==> config.mk <==
export PLATFORM = asap7
export DESIGN_NAME = mundo_seq
export DESIGN_NICKNAME = d
export VERILOG_FILES = /design/src/rtl/mundo_seq.sv
export SDC_FILE = /design/constraint.sdc
export NUM_CORES = 1
export LEC_CHECK = 0
export BUFFER_PORTS_ARGS = -buffer_cell BUFx2_ASAP7_75t_R
export CORE_MARGIN = 3
export CORE_UTILIZATION = 62
export CORNER = WC
export CTS_CLUSTER_DIAMETER = 25
export DETAILED_ROUTE_END_ITERATION = 12
export MAX_ROUTING_LAYER = M5
export PLACE_DENSITY = 0.85
export SLEW_MARGIN = 10
export SYNTH_ARGS = -nofsm -noshare
export SYNTH_HDL_FRONTEND = slang
export SYNTH_SLANG_ARGS = --single-unit
==> constraint.sdc <==
# times in ps, capacitances in fF
create_clock -name clk -period 985 [get_ports clk]
set_input_delay 147.75 -clock clk [delete_from_list [all_inputs] [get_ports clk]]
set_output_delay 147.75 -clock clk [all_outputs]
set_load 1 [all_outputs]
==> src/rtl/mundo_seq.sv <==
// World-progression sequencer: synchronises per-world Set flags, requires a steady hold to advance,
// drives a 7-segment world digit and Win. Optional wrong-world error counter via MUNDO_SEQ_ERR_EN.
module mundo_seq #(
  parameter int NUM_MUNDOS  = 4,
  parameter int HOLD_CYCLES = 50000
) (
  input  logic                  clk,
  input  logic                  rst,
  input  logic                  Op,
  input  logic                  Clr,
  input  logic [NUM_MUNDOS-1:0] Set,
  output logic [1:0]            Mundo,
  output logic                  Adv,
  output logic                  Win,
  output logic [6:0]            Seg,
  output logic [3:0]            Err
);

  localparam int CW = $clog2(HOLD_CYCLES + 1);

  typedef enum logic [2:0] {PLAY, HOLD, ADV, REL, WIN} state_t;

  state_t                state_reg, state_next;
  logic [CW-1:0]         cnt_reg, cnt_next;
  logic [1:0]            mundo_reg, mundo_next;
  logic [6:0]            seg_reg, seg_next;
  logic [NUM_MUNDOS-1:0] s_meta_reg, s_reg;
  logic [3:0]            s_ext;
  logic                  cur;
  logic                  any_s;
  logic                  mundo_last;

  // Set is asynchronous to clk: two flops per bit before anything looks at it
  generate
    for (genvar gi = 0; gi < NUM_MUNDOS; gi++) begin : g_sync
      always_ff @(posedge clk or posedge rst) begin
        if (rst) begin
          s_meta_reg[gi] <= 1'b0;
          s_reg[gi]      <= 1'b0;
        end else begin
          s_meta_reg[gi] <= Set[gi];
          s_reg[gi]      <= s_meta_reg[gi];
        end
      end
    end
  endgenerate

  assign s_ext      = 4'(s_reg);
  assign cur        = s_ext[mundo_reg];
  assign any_s      = |s_reg;
  assign mundo_last = (mundo_reg == 2'(NUM_MUNDOS - 1));

  always_comb begin
    state_next = state_reg;
    cnt_next   = cnt_reg;
    mundo_next = mundo_reg;
    if (Clr) begin
      state_next = PLAY;
      cnt_next   = '0;
      mundo_next = 2'd0;
    end else begin
      case (state_reg)
        PLAY: begin
          cnt_next = '0;
          if (cur && !Op) begin
            state_next = HOLD;
            cnt_next   = CW'(1);
          end
        end
        HOLD: begin
          if (Op || !cur) begin
            state_next = PLAY;
            cnt_next   = '0;
          end else if (cnt_reg == CW'(HOLD_CYCLES)) begin
            state_next = ADV;
            cnt_next   = '0;
          end else begin
            cnt_next = cnt_reg + CW'(1);
          end
        end
        ADV: begin
          if (mundo_last) begin
            state_next = WIN;
          end else begin
            mundo_next = mundo_reg + 2'd1;
            state_next = REL;
          end
        end
        // Wait for every flag to drop so a pattern held across the change cannot arm the next world
        REL: begin
          if (!any_s) state_next = PLAY;
        end
        WIN:     state_next = WIN;
        default: state_next = PLAY;
      endcase
    end
  end

  always_comb begin
    seg_next = 7'h79;
    if (state_reg == WIN) begin
      seg_next = 7'h3F;
    end else begin
      case (mundo_reg)
        2'd0: seg_next = 7'h79;
        2'd1: seg_next = 7'h24;
        2'd2: seg_next = 7'h30;
        2'd3: seg_next = 7'h19;
        default: seg_next = 7'h79;
      endcase
    end
  end

  always_ff @(posedge clk or posedge rst) begin
    if (rst) begin
      state_reg <= PLAY;
      cnt_reg   <= '0;
      mundo_reg <= 2'd0;
      seg_reg   <= 7'h79;
    end else begin
      state_reg <= state_next;
      cnt_reg   <= cnt_next;
      mundo_reg <= mundo_next;
      seg_reg   <= seg_next;
    end
  end

  assign Mundo = mundo_reg;
  assign Adv   = (state_reg == ADV);
  assign Win   = (state_reg == WIN);
  assign Seg   = seg_reg;

`ifdef MUNDO_SEQ_ERR_EN
  logic [NUM_MUNDOS-1:0] s_prev_reg;
  logic [3:0]            err_reg;
  logic [3:0]            rise;
  logic                  err_hit;

  // Rising edges on any non-current world; several in one cycle count once
  assign rise    = 4'(s_reg & ~s_prev_reg) & ~(4'b0001 << mundo_reg);
  assign err_hit = (|rise) && ((state_reg == PLAY) || (state_reg == HOLD));

  always_ff @(posedge clk or posedge rst) begin
    if (rst) begin
      s_prev_reg <= '0;
      err_reg    <= 4'h0;
    end else begin
      s_prev_reg <= s_reg;
      if (Clr)
        err_reg <= 4'h0;
      else if (err_hit && (err_reg != 4'hF))
        err_reg <= err_reg + 4'h1;
    end
  end

  assign Err = err_reg;
`else
  assign Err = 4'h0;
`endif

endmodule
Word-level counts from Yosys, hierarchy flattened

Index checks and enable logic that the tools add are counted.

$add $sub $neg: 2
Multipliers: 0
Div/mod/pow operators: 0
Magnitude comparators: 1
Equal/unequal tests: 12
Shift-type cells: 0
Muxes and demuxes: 19
Bitwise gates (word level): 0
Reduce and logical (&&, ||, !) cells: 11

Operators by type and width:

| operator                                                             | number |
|---|---|
| 16-bit two-way mux                                                   | 3 |
| 16-bit one-hot mux with 2 select lines                               | 1 |
| 7-bit one-hot mux with 4 select lines                                | 1 |
| 3-bit two-way mux                                                    | 6 |
| 16-bit by 1-bit adder with 16-bit output, second input constant      | 1 |
| 16-bit == test, second input constant                                | 1 |
| 3-bit one-hot mux with 5 select lines                                | 1 |
| 7-bit two-way mux                                                    | 1 |
| 3-bit by 2-bit == test with 1-bit output, second input constant      | 2 |
| 2-bit two-way mux                                                    | 3 |
| 3-bit != test, second input constant                                 | 2 |
| 2-bit == test, second input constant                                 | 2 |
| 4-bit != test, second input constant                                 | 1 |
| 4-bit OR reduction                                                   | 1 |
| 3-bit by 1-bit == test with 1-bit output, second input constant      | 1 |
| 3-bit == test, second input constant                                 | 1 |
| 3-bit logical NOT                                                    | 1 |
| 2-bit by 3-bit < comparator with 1-bit output, second input constant | 1 |
| 3-bit AND reduction                                                  | 1 |
| 3-bit nonzero test                                                   | 1 |
| 2-bit by 1-bit adder with 2-bit output, second input constant        | 1 |
| 1-bit binary-select mux with 2-bit select                            | 1 |
| 2-bit by 1-bit == test with 1-bit output, second input constant      | 1 |
| 1-bit logical NOT                                                    | 2 |
| other kinds (7)                                                      | 8 |

Register bits: 36
Latch bits: 0
RAM bits: 0
Bits in read-only memories: 0
Input port bits: 8
Output and inout bits: 15
Word-level logic and storage cells: 57
Memories kept: 0

Depth between registers and ports, before layout

Gate-level depths: netlist of the first run.

Depth after elaboration: 7
Depth in mapped cells: 7
Depth with buffers taken out: 6

Worst setup path before layout of the first run

OpenSTA, ideal clock, no wires.

Path type: register -> register
Start: reg cnt_reg[2]
End: reg cnt_reg[9]
Library setup time: 35.5 ps
Arrival: 429.8 ps
Data required time: 949.5 ps
Setup slack: 519.7 ps
Stages on the path, launching flop included: 6
Buffers on the path: 0
Clock period less this slack: 465.3 ps
Path through: DFFASRHQNx1 -> OR4x1 -> OR4x2 -> OR4x1 -> XOR2x2 -> AND3x2

Cells in the longest elaborated chain, start to end: 5
Elaborated cells between the ends (all ways): 6
Those cells by class: 1 x add/sub; 1 x eq/ne; 4 x mux

RTL lines:

| what                                                                              | line   | RTL |
|---|---|---|
| start: declaration                                                                | 24     | `logic [CW-1:0] cnt_reg, cnt_next;` |
| start signal: assignment                                                          | 122    | `cnt_reg <= cnt_next;` |
| 16-bit by 1-bit adder with 16-bit output / 16-bit == test (equally long branches) | 78, 74 |  |
| 16-bit two-way mux *                                                              | 74     | `end else if (cnt_reg == CW'(HOLD_CYCLES)) begin` |
| 16-bit two-way mux *                                                              | 71     | `if (Op \|\| !cur) begin` |
| 16-bit one-hot mux with 2 select lines *                                          | 62     | `case (state_reg)` |
| 16-bit two-way mux *                                                              | 57     | `if (Clr) begin` |

Every way passes the cells marked *; elsewhere a longest branch is shown, timed or not.
A chain may end at the register's enable or synchronous reset.

Final worst setup path of the first run

Start: reg state_reg[2]
End: out Win

Cells in the longest elaborated chain, start to end: 1

RTL lines:

| what                     | line | RTL |
|---|---|---|
| start: declaration       | 23   | `state_t state_reg, state_next;` |
| start signal: assignment | 121  | `state_reg <= state_next;` |
| 3-bit == test            | 130  | `assign Win = (state_reg == WIN);` |
| end: declaration         | 14   | `output logic Win,` |

No other way between the ends.

==> results.json, run 1 <==
{
  "status": "completed",
  "diodes": 0,
  "clock.fmax_mhz": 2000,
  "worstReg2RegEnd": "cnt_reg[9]",
  "cts_buffer_depth": 2,
  "synth_cell_types": 31,
  "drive_above_1_share": 0.295,
  "hold_depth": 1,
  "start_kind": "flip-flop",
  "gr-usage-all-layers": 0.0458,
  "drtAntennaViolNets": 0,
  "nets": 231,
  "vias_per_cell": 5.85,
  "wl_m2_um": 146,
  "worstReg2RegStart": "cnt_reg[2]",
  "routed-wl-m4_um": 55,
  "gp_congestion": 0.514,
  "first_global_vias": 1571,
  "row_count": 23,
  "cts_root_buf": "BUFx2",
  "setup_viol": 0,
  "min-delay-start": "Set[3]",
  "fin_skew_ps": 6.77,
  "required_ps": 837,
  "largest_reg_flops": 16,
  "drv_slew": 0,
  "dr_wl_m3_um": 213,
  "p_leak_nw": 286,
  "seq_area_frac_synth": 0.513,
  "die_w_um": 12.5,
  "synth_area_um2": 25.9,
  "reg2reg_depth": 5,
  "worst_setup_path_end_kind": "output port",
  "dr.first_iter.drc_count": 35,
  "grt_max_degree": 36,
  "ys_ff_latch": 35,
  "setup_tns_ps": 0,
  "fin_crit_ps": 500,
  "grt_pass1_wl_um": 718,
  "hold_violations": 0,
  "cts.sinks": 35,
  "wire_per_inst_um": 1.56,
  "maxCapViolations": 0,
  "grt_overflow": 0,
  "dr.pass1.iters": 4,
  "dieArea_um2": 155,
  "syn_area_per_cell_um2": 0.149,
  "cts_setup_buffers": 0,
  "io_buffers": 18,
  "cp_data_arrival_time_ps": 352,
  "max_slew_margin": 0.280,
  "cts_resized": 0,
  "vias": 1579,
  "hold_path.class": "primary input to flip-flop",
  "io_pins": 23,
  "hold_ws_ps": 66.8,
  "rsz0062_at_grt": "false",
  "die_y_um": 12.5,
  "yosys_warnings": 1,
  "routed_wl_um": 422,
  "crit_type": "flip-flop to output port",
  "clkTransAtPathRegs_ps": 46,
  "rrSetupSlack_ps": 500,
  "mostFrequentLayoutCells": "DFFASRHQNx1 (35), TIEHIx1 (35), INVx1 (28)",
  "numCtsBuffers": 5,
  "insertion_delay_ps": 74,
  "start_util": 0.648,
  "fin_crit_sh": 0.507,
  "worstHoldEndpoint": "s_meta_reg[3]",
  "path_max_fanout": 7,
  "cts_hold_buffers": 0,
  "power.density_nw_per_um2": 2440,
  "cts_tree": "done",
  "syn-instance-count": 174,
  "fp.coreArea_um2": 39.9,
  "post-dp-hpwl_um": 338,
  "worstMarginPinSlew_ps": 230,
  "ir_worst_vdd_mv": 0.920,
  "drc": 0,
  "h-tree-depth": 2,
  "syn2layout_area_growth_pct": 15.7
}
## area by class of cell
cell class / instances / area [um2]
clock buffer: 8 / 0.787
tie: 39 / 1.71
multi-input combinational: 94 / 10.1
inverter: 30 / 1.36
tap: 46 / 1.34
timing repair buffer: 18 / 1.31
sequential: 35 / 13.3
fill: 209 / 10.0
## worst max-delay path, stage by stage (launching register included)
cell,delay (ps)
DFFASRHQNx1,122
INVx1,37
AND3x1,72
BUFx2,46
## metrics by stage
| stage | util | instance area, um2 | setup WS, ps | std cells | total power, mW |
|---|---|---|---|---|---|
| global route | 0.749 | 29.9 | 469 | 270 | 0.0761 |
| global placement | 0.730 | 29.1 | 483 | 262 | 0.0534 |
| detailed placement | 0.730 | 29.1 | 478 | 262 | 0.0538 |
| CTS | 0.749 | 29.9 | 484 | 270 | 0.0735 |
| finish | 0.749 | 29.9 | 485 | 270 | 0.0729 |
| floorplan | - | 27.5 | 520 | 211 | 0.0511 |
## worst max path at each step
stage / cells after the start / start / to
final: 3 / state_reg[2] / Win
after floorplan: 5 / cnt_reg[2] / cnt_reg[9]
after detailed placement: 6 / Clr / cnt_reg[9]
after CTS: 4 / state_reg[0] / Adv
after global placement: 6 / Clr / cnt_reg[9]
after global routing: 3 / state_reg[2] / Win
## synthesized netlist by cell type
| master | number | area, um2 |
|---|---|---|
| AOI21x1 | 3 | 0.350 |
| AND2x2 | 6 | 0.525 |
| NAND2x1 | 7 | 0.612 |
| AND3x2 | 1 | 0.102 |
| TIELOx1 | 1 | 0.0437 |
| OAI21x1 | 6 | 0.700 |
| OR4x1 | 5 | 0.510 |
| OR2x2 | 6 | 0.525 |
| AND3x1 | 7 | 0.612 |
| AND4x2 | 3 | 0.350 |
| AO21x2 | 1 | 0.102 |
| AND4x1 | 6 | 0.612 |
| BUFx2 | 10 | 0.729 |
| BUFx4f | 1 | 0.117 |
| BUFx3 | 2 | 0.175 |
| AO21x1 | 3 | 0.262 |
| OR3x1 | 9 | 0.787 |
| OR5x1 | 3 | 0.350 |
| AOI211x1 | 3 | 0.525 |
| INVx1 | 29 | 1.27 |
| NOR2x1 | 4 | 0.350 |
| OR2x4 | 1 | 0.117 |
| OA211x2 | 7 | 0.816 |
| INVx3 | 1 | 0.0729 |
| OA21x2 | 3 | 0.306 |
| XNOR2x2 | 3 | 0.481 |
| OA31x2 | 1 | 0.219 |
| TIEHIx1 | 1 | 0.0437 |
| DFFASRHQNx1 | 35 | 13.3 |
| OR4x2 | 1 | 0.117 |
| XOR2x2 | 5 | 0.802 |
## power breakdown
| group | leakage (nW) | switching (mW) | total (mW) | internal (mW) |
|---|---|---|---|---|
| Combinational | 199 | 0.0116 | 0.0224 | 0.0106 |
| Sequential | 74.2 | 0.00350 | 0.0305 | 0.0270 |
| Clock | 12.3 | 0.00978 | 0.0199 | 0.0101 |
## metal layers
layer / up-vias / track usage / part of all wire
M1: 629 / - / -
M2: 865 / 0.0722 / 0.35
M3: 74 / 0.0712 / 0.50
M4: 11 / 0.0211 / 0.13
M5: 0 / 0.00636 / 0.017
M6: 0 / - / 0
M7: - / - / 0
## cells by family after synthesis
| group | synth area share |
|---|---|
| compound gates | 0.127 |
| xor+xnor | 0.0496 |
| buf+inv | 0.0914 |
| flops | 0.513 |
| other cells | 0.00338 |
| simple gates | 0.215 |
(Power assumes the default switching activity.)
==> inputs of run 2 (changes only) <==
--- a/config.mk
+++ b/config.mk
@@ -5,14 +5,15 @@
 export SDC_FILE = /design/constraint.sdc
 export NUM_CORES = 1
 export LEC_CHECK = 0
+export ABC_AREA = 1
 export BUFFER_PORTS_ARGS = -buffer_cell BUFx2_ASAP7_75t_R
 export CORE_MARGIN = 3
-export CORE_UTILIZATION = 62
+export CORE_UTILIZATION = 60
 export CORNER = WC
 export CTS_CLUSTER_DIAMETER = 25
 export DETAILED_ROUTE_END_ITERATION = 12
 export MAX_ROUTING_LAYER = M5
-export PLACE_DENSITY = 0.85
+export PLACE_DENSITY = 0.82
 export SLEW_MARGIN = 10
 export SYNTH_ARGS = -nofsm -noshare
 export SYNTH_HDL_FRONTEND = slang
==> constraint.sdc (replaced) <==
# times in ps, capacitances in fF
create_clock -name clk -period 500 [get_ports clk]
set_input_delay 75 -clock clk [delete_from_list [all_inputs] [get_ports clk]]
set_output_delay 75 -clock clk [all_outputs]
set_load 1 [all_outputs]
==> run 2 against run 1 <==
Sequential power grew 46%. Final cell count grew 31%. Die area grew 15%. Core utilization shrank 3.0 points. Synthesized cell count grew 41%. Critical endpoint is now state_reg[0].
==> results.json, run 2 <==
{
  "cts_setup_buffers": 0,
  "synth_cell_types": 31,
  "hold_violations": 0,
  "ir_worst_vdd_mv": 0.844,
  "fin_crit_ps": 438,
  "seq_area_frac_synth": 0.407,
  "crit_type": "flip-flop to flip-flop",
  "start_util": 0.633,
  "cts_root_buf": "BUFx2",
  "wire_per_inst_um": 1.46,
  "grt_overflow": 0,
  "first_global_vias": 1840,
  "combPwrFrac": 0.153,
  "io_pins": 23,
  "power_frac_seq": 0.451,
  "fin_crit_sh": 0.876,
  "synth-main-ff-cell": "DFFASRHQNx1",
  "fin_skew_ps": 8.04,
  "drive_above_1_share": 0.201,
  "cts_resized": 0,
  "synth-adder-area-share": 0,
  "hold_depth": 2,
  "syn-instance-count": 245,
  "setup_tns_ps": 0,
  "routed_wl_um": 518,
  "worstMarginPinSlew_ps": 160,
  "post-dp-hpwl_um": 427,
  "hold_path.class": "primary input to flip-flop",
  "synth_compound_area_frac": 0.123,
  "yosys_warnings": 1,
  "p_leak_nw": 368,
  "vias": 1994,
  "cp_data_arrival_time_ps": 488,
  "internal_power_uw": 64.4,
  "clock.fmax_mhz": 2280,
  "rsz0062_at_grt": "false",
  "die_w_um": 13.4,
  "required_ps": 550,
  "worstSetupStartpoint": "Mundo[0]",
  "numCtsBuffers": 5,
  "switching_share": 0.343,
  "gr-usage-all-layers": 0.0478,
  "setup_viol": 0,
  "clkTransAtPathRegs_ps": 53,
  "drc": 0,
  "grt_pass1_wl_um": 859,
  "fp.coreArea_um2": 51.6,
  "start_kind": "flip-flop",
  "pwr-share-clk": 0.395,
  "synthSimpleGateAreaFrac": 0.304,
  "synth_common_cells": "INVx1 (43), NOR2x1 (37), DFFASRHQNx1 (35)",
  "die_y_um": 13.4,
  "synth_top_area_cell": "DFFASRHQNx1",
  "drv_slew": 0,
  "synthXorXnorAreaFrac": 0.0541,
  "grt_max_degree": 25,
  "gp_congestion": 0.557,
  "mostFrequentLayoutCells": "INVx1 (42), NOR2x1 (37), DFFASRHQNx1 (35), TIEHIx1 (35), NAND2x1 (34)",
  "cts.sinks": 35,
  "ys_ff_latch": 35,
  "synth_comb_area_leader": "simple AND/OR/NAND/NOR gates",
  "endpoint": "state_reg[0]",
  "worstReg2RegEnd": "state_reg[0]",
  "cts_tree": "done",
  "dieArea_um2": 179,
  "drtAntennaViolNets": 0,
  "dp_slack_ps": 70.5,
  "insertion_delay_ps": 79,
  "max_slew_margin": 0.499,
  "synth_top_area_frac": 0.407,
  "io_buffers": 18,
  "worstReg2RegStart": "Mundo[0]",
  "dr.first_iter.drc_count": 50,
  "nets": 310,
  "cts_buffer_depth": 2,
  "async_reset_ff_frac": 1.00,
  "power.density_nw_per_um2": 2660,
  "rrSetupSlack_ps": 62,
  "timing.final.ws_setup_ps": 62.0,
  "yosysMostFrequentCell": "INVx1",
  "synth.area.top_cells": "DFFASRHQNx1 (41%), NOR2x1 (9.9%), NAND2x1 (9.1%)",
  "status": "completed",
  "vias_per_cell": 5.62,
  "synth_area_um2": 32.6,
  "syn2layout_area_growth_pct": 13.7,
  "dr.pass1.iters": 2,
  "final_common_cell": "INVx1",
  "reg2reg_depth": 8,
  "largest_reg_flops": 16,
  "maxCapViolations": 0,
  "syn_area_per_cell_um2": 0.133,
  "row_count": 26,
  "p_sw_uw": 33.8,
  "worst_setup_path_end_kind": "flip-flop",
  "path_max_fanout": 5,
  "h-tree-depth": 2,
  "diodes": 0
}
## run 2: critical path, stage by stage (launching register included)
cell and delay (ps):
DFFASRHQNx1 149, BUFx2 65, AND2x2 35, NOR2x1 18, OAI21x1 42, AOI21x1 37
INVx1 25, OAI21x1 18, AOI21x1 19
## run 2: cell families after synthesis
kind of cell           count (synthesis)
AO/OA/AOI/OAI                         35
other                                  2
flip-flops                            35
AND/OR/NAND/NOR                      103
buffers and inverters                 59
XOR/XNOR                              11
## run 2: how the worst min path moves through the flow
| stage | from | end | slack, ps |
|---|---|---|---|
| 2_1_floorplan | Set[0] | s_meta_reg[0] | 56 |
| 3_3_place_gp | s_meta_reg[0] | s_ext[0] | 67 |
| 3_5_place_dp | s_meta_reg[2] | s_ext[2] | 68 |
| 4_1_cts | Clr | state_reg[1] | 10 |
| 5_1_grt | Clr | state_reg[0] | 5 |
| 6_report | Clr | state_reg[1] | 12 |
## run 2: through the flow
stage / hold slack, ps / power, mW / cells / instance area, um2 / utilization
6_report: 12.0 / 0.0985 / 355 / 37.1 / 0.719
3_5_place_dp: 68.0 / 0.0605 / 343 / 36.0 / 0.699
2_1_floorplan: 56.1 / 0.0589 / 282 / 34.2 / -
3_3_place_gp: 67.4 / 0.0604 / 343 / 36.0 / 0.699
4_1_cts: 9.85 / 0.0990 / 355 / 37.1 / 0.719
5_1_grt: 5.16 / 0.103 / 355 / 37.1 / 0.719
## run 2: power by group through the flow
stage                     combinational (mW)  clock [mW]  sequential [mW]
final                                 0.0151      0.0390           0.0445
after global routing                  0.0161      0.0419           0.0446
after CTS                             0.0150      0.0394           0.0445
after detailed placement              0.0146           0           0.0459
after global placement                0.0145           0           0.0459
after floorplan                       0.0133           0           0.0456
## run 2: layout make-up
class                   count  area, um2
clock inverters             2      0.175
tie cells                  39       1.71
multi-input cells         149       15.7
flip-flops and latches     35       13.3
clock buffers               6      0.569
inverters                  48       2.39
fillers                   288       14.5
well taps                  52       1.52
repair buffers             24       1.75
## run 2: per-layer routing
layer	GRT usage	vias to the layer above	wire length [um]
M4	0.0165	15	57
M7	-	-	0
M6	-	0	0
M2	0.0899	1069	213
M5	0.00874	0	8
M1	-	819	-
M3	0.0643	91	239
## run 2: what timing repair did
| item | in CTS | in global routing |
|---|---|---|
| setup endpoints to repair | 0 | 0 |
| hold endpoints to repair | 4 | 0 |
| hold buffers | 4 | 0 |
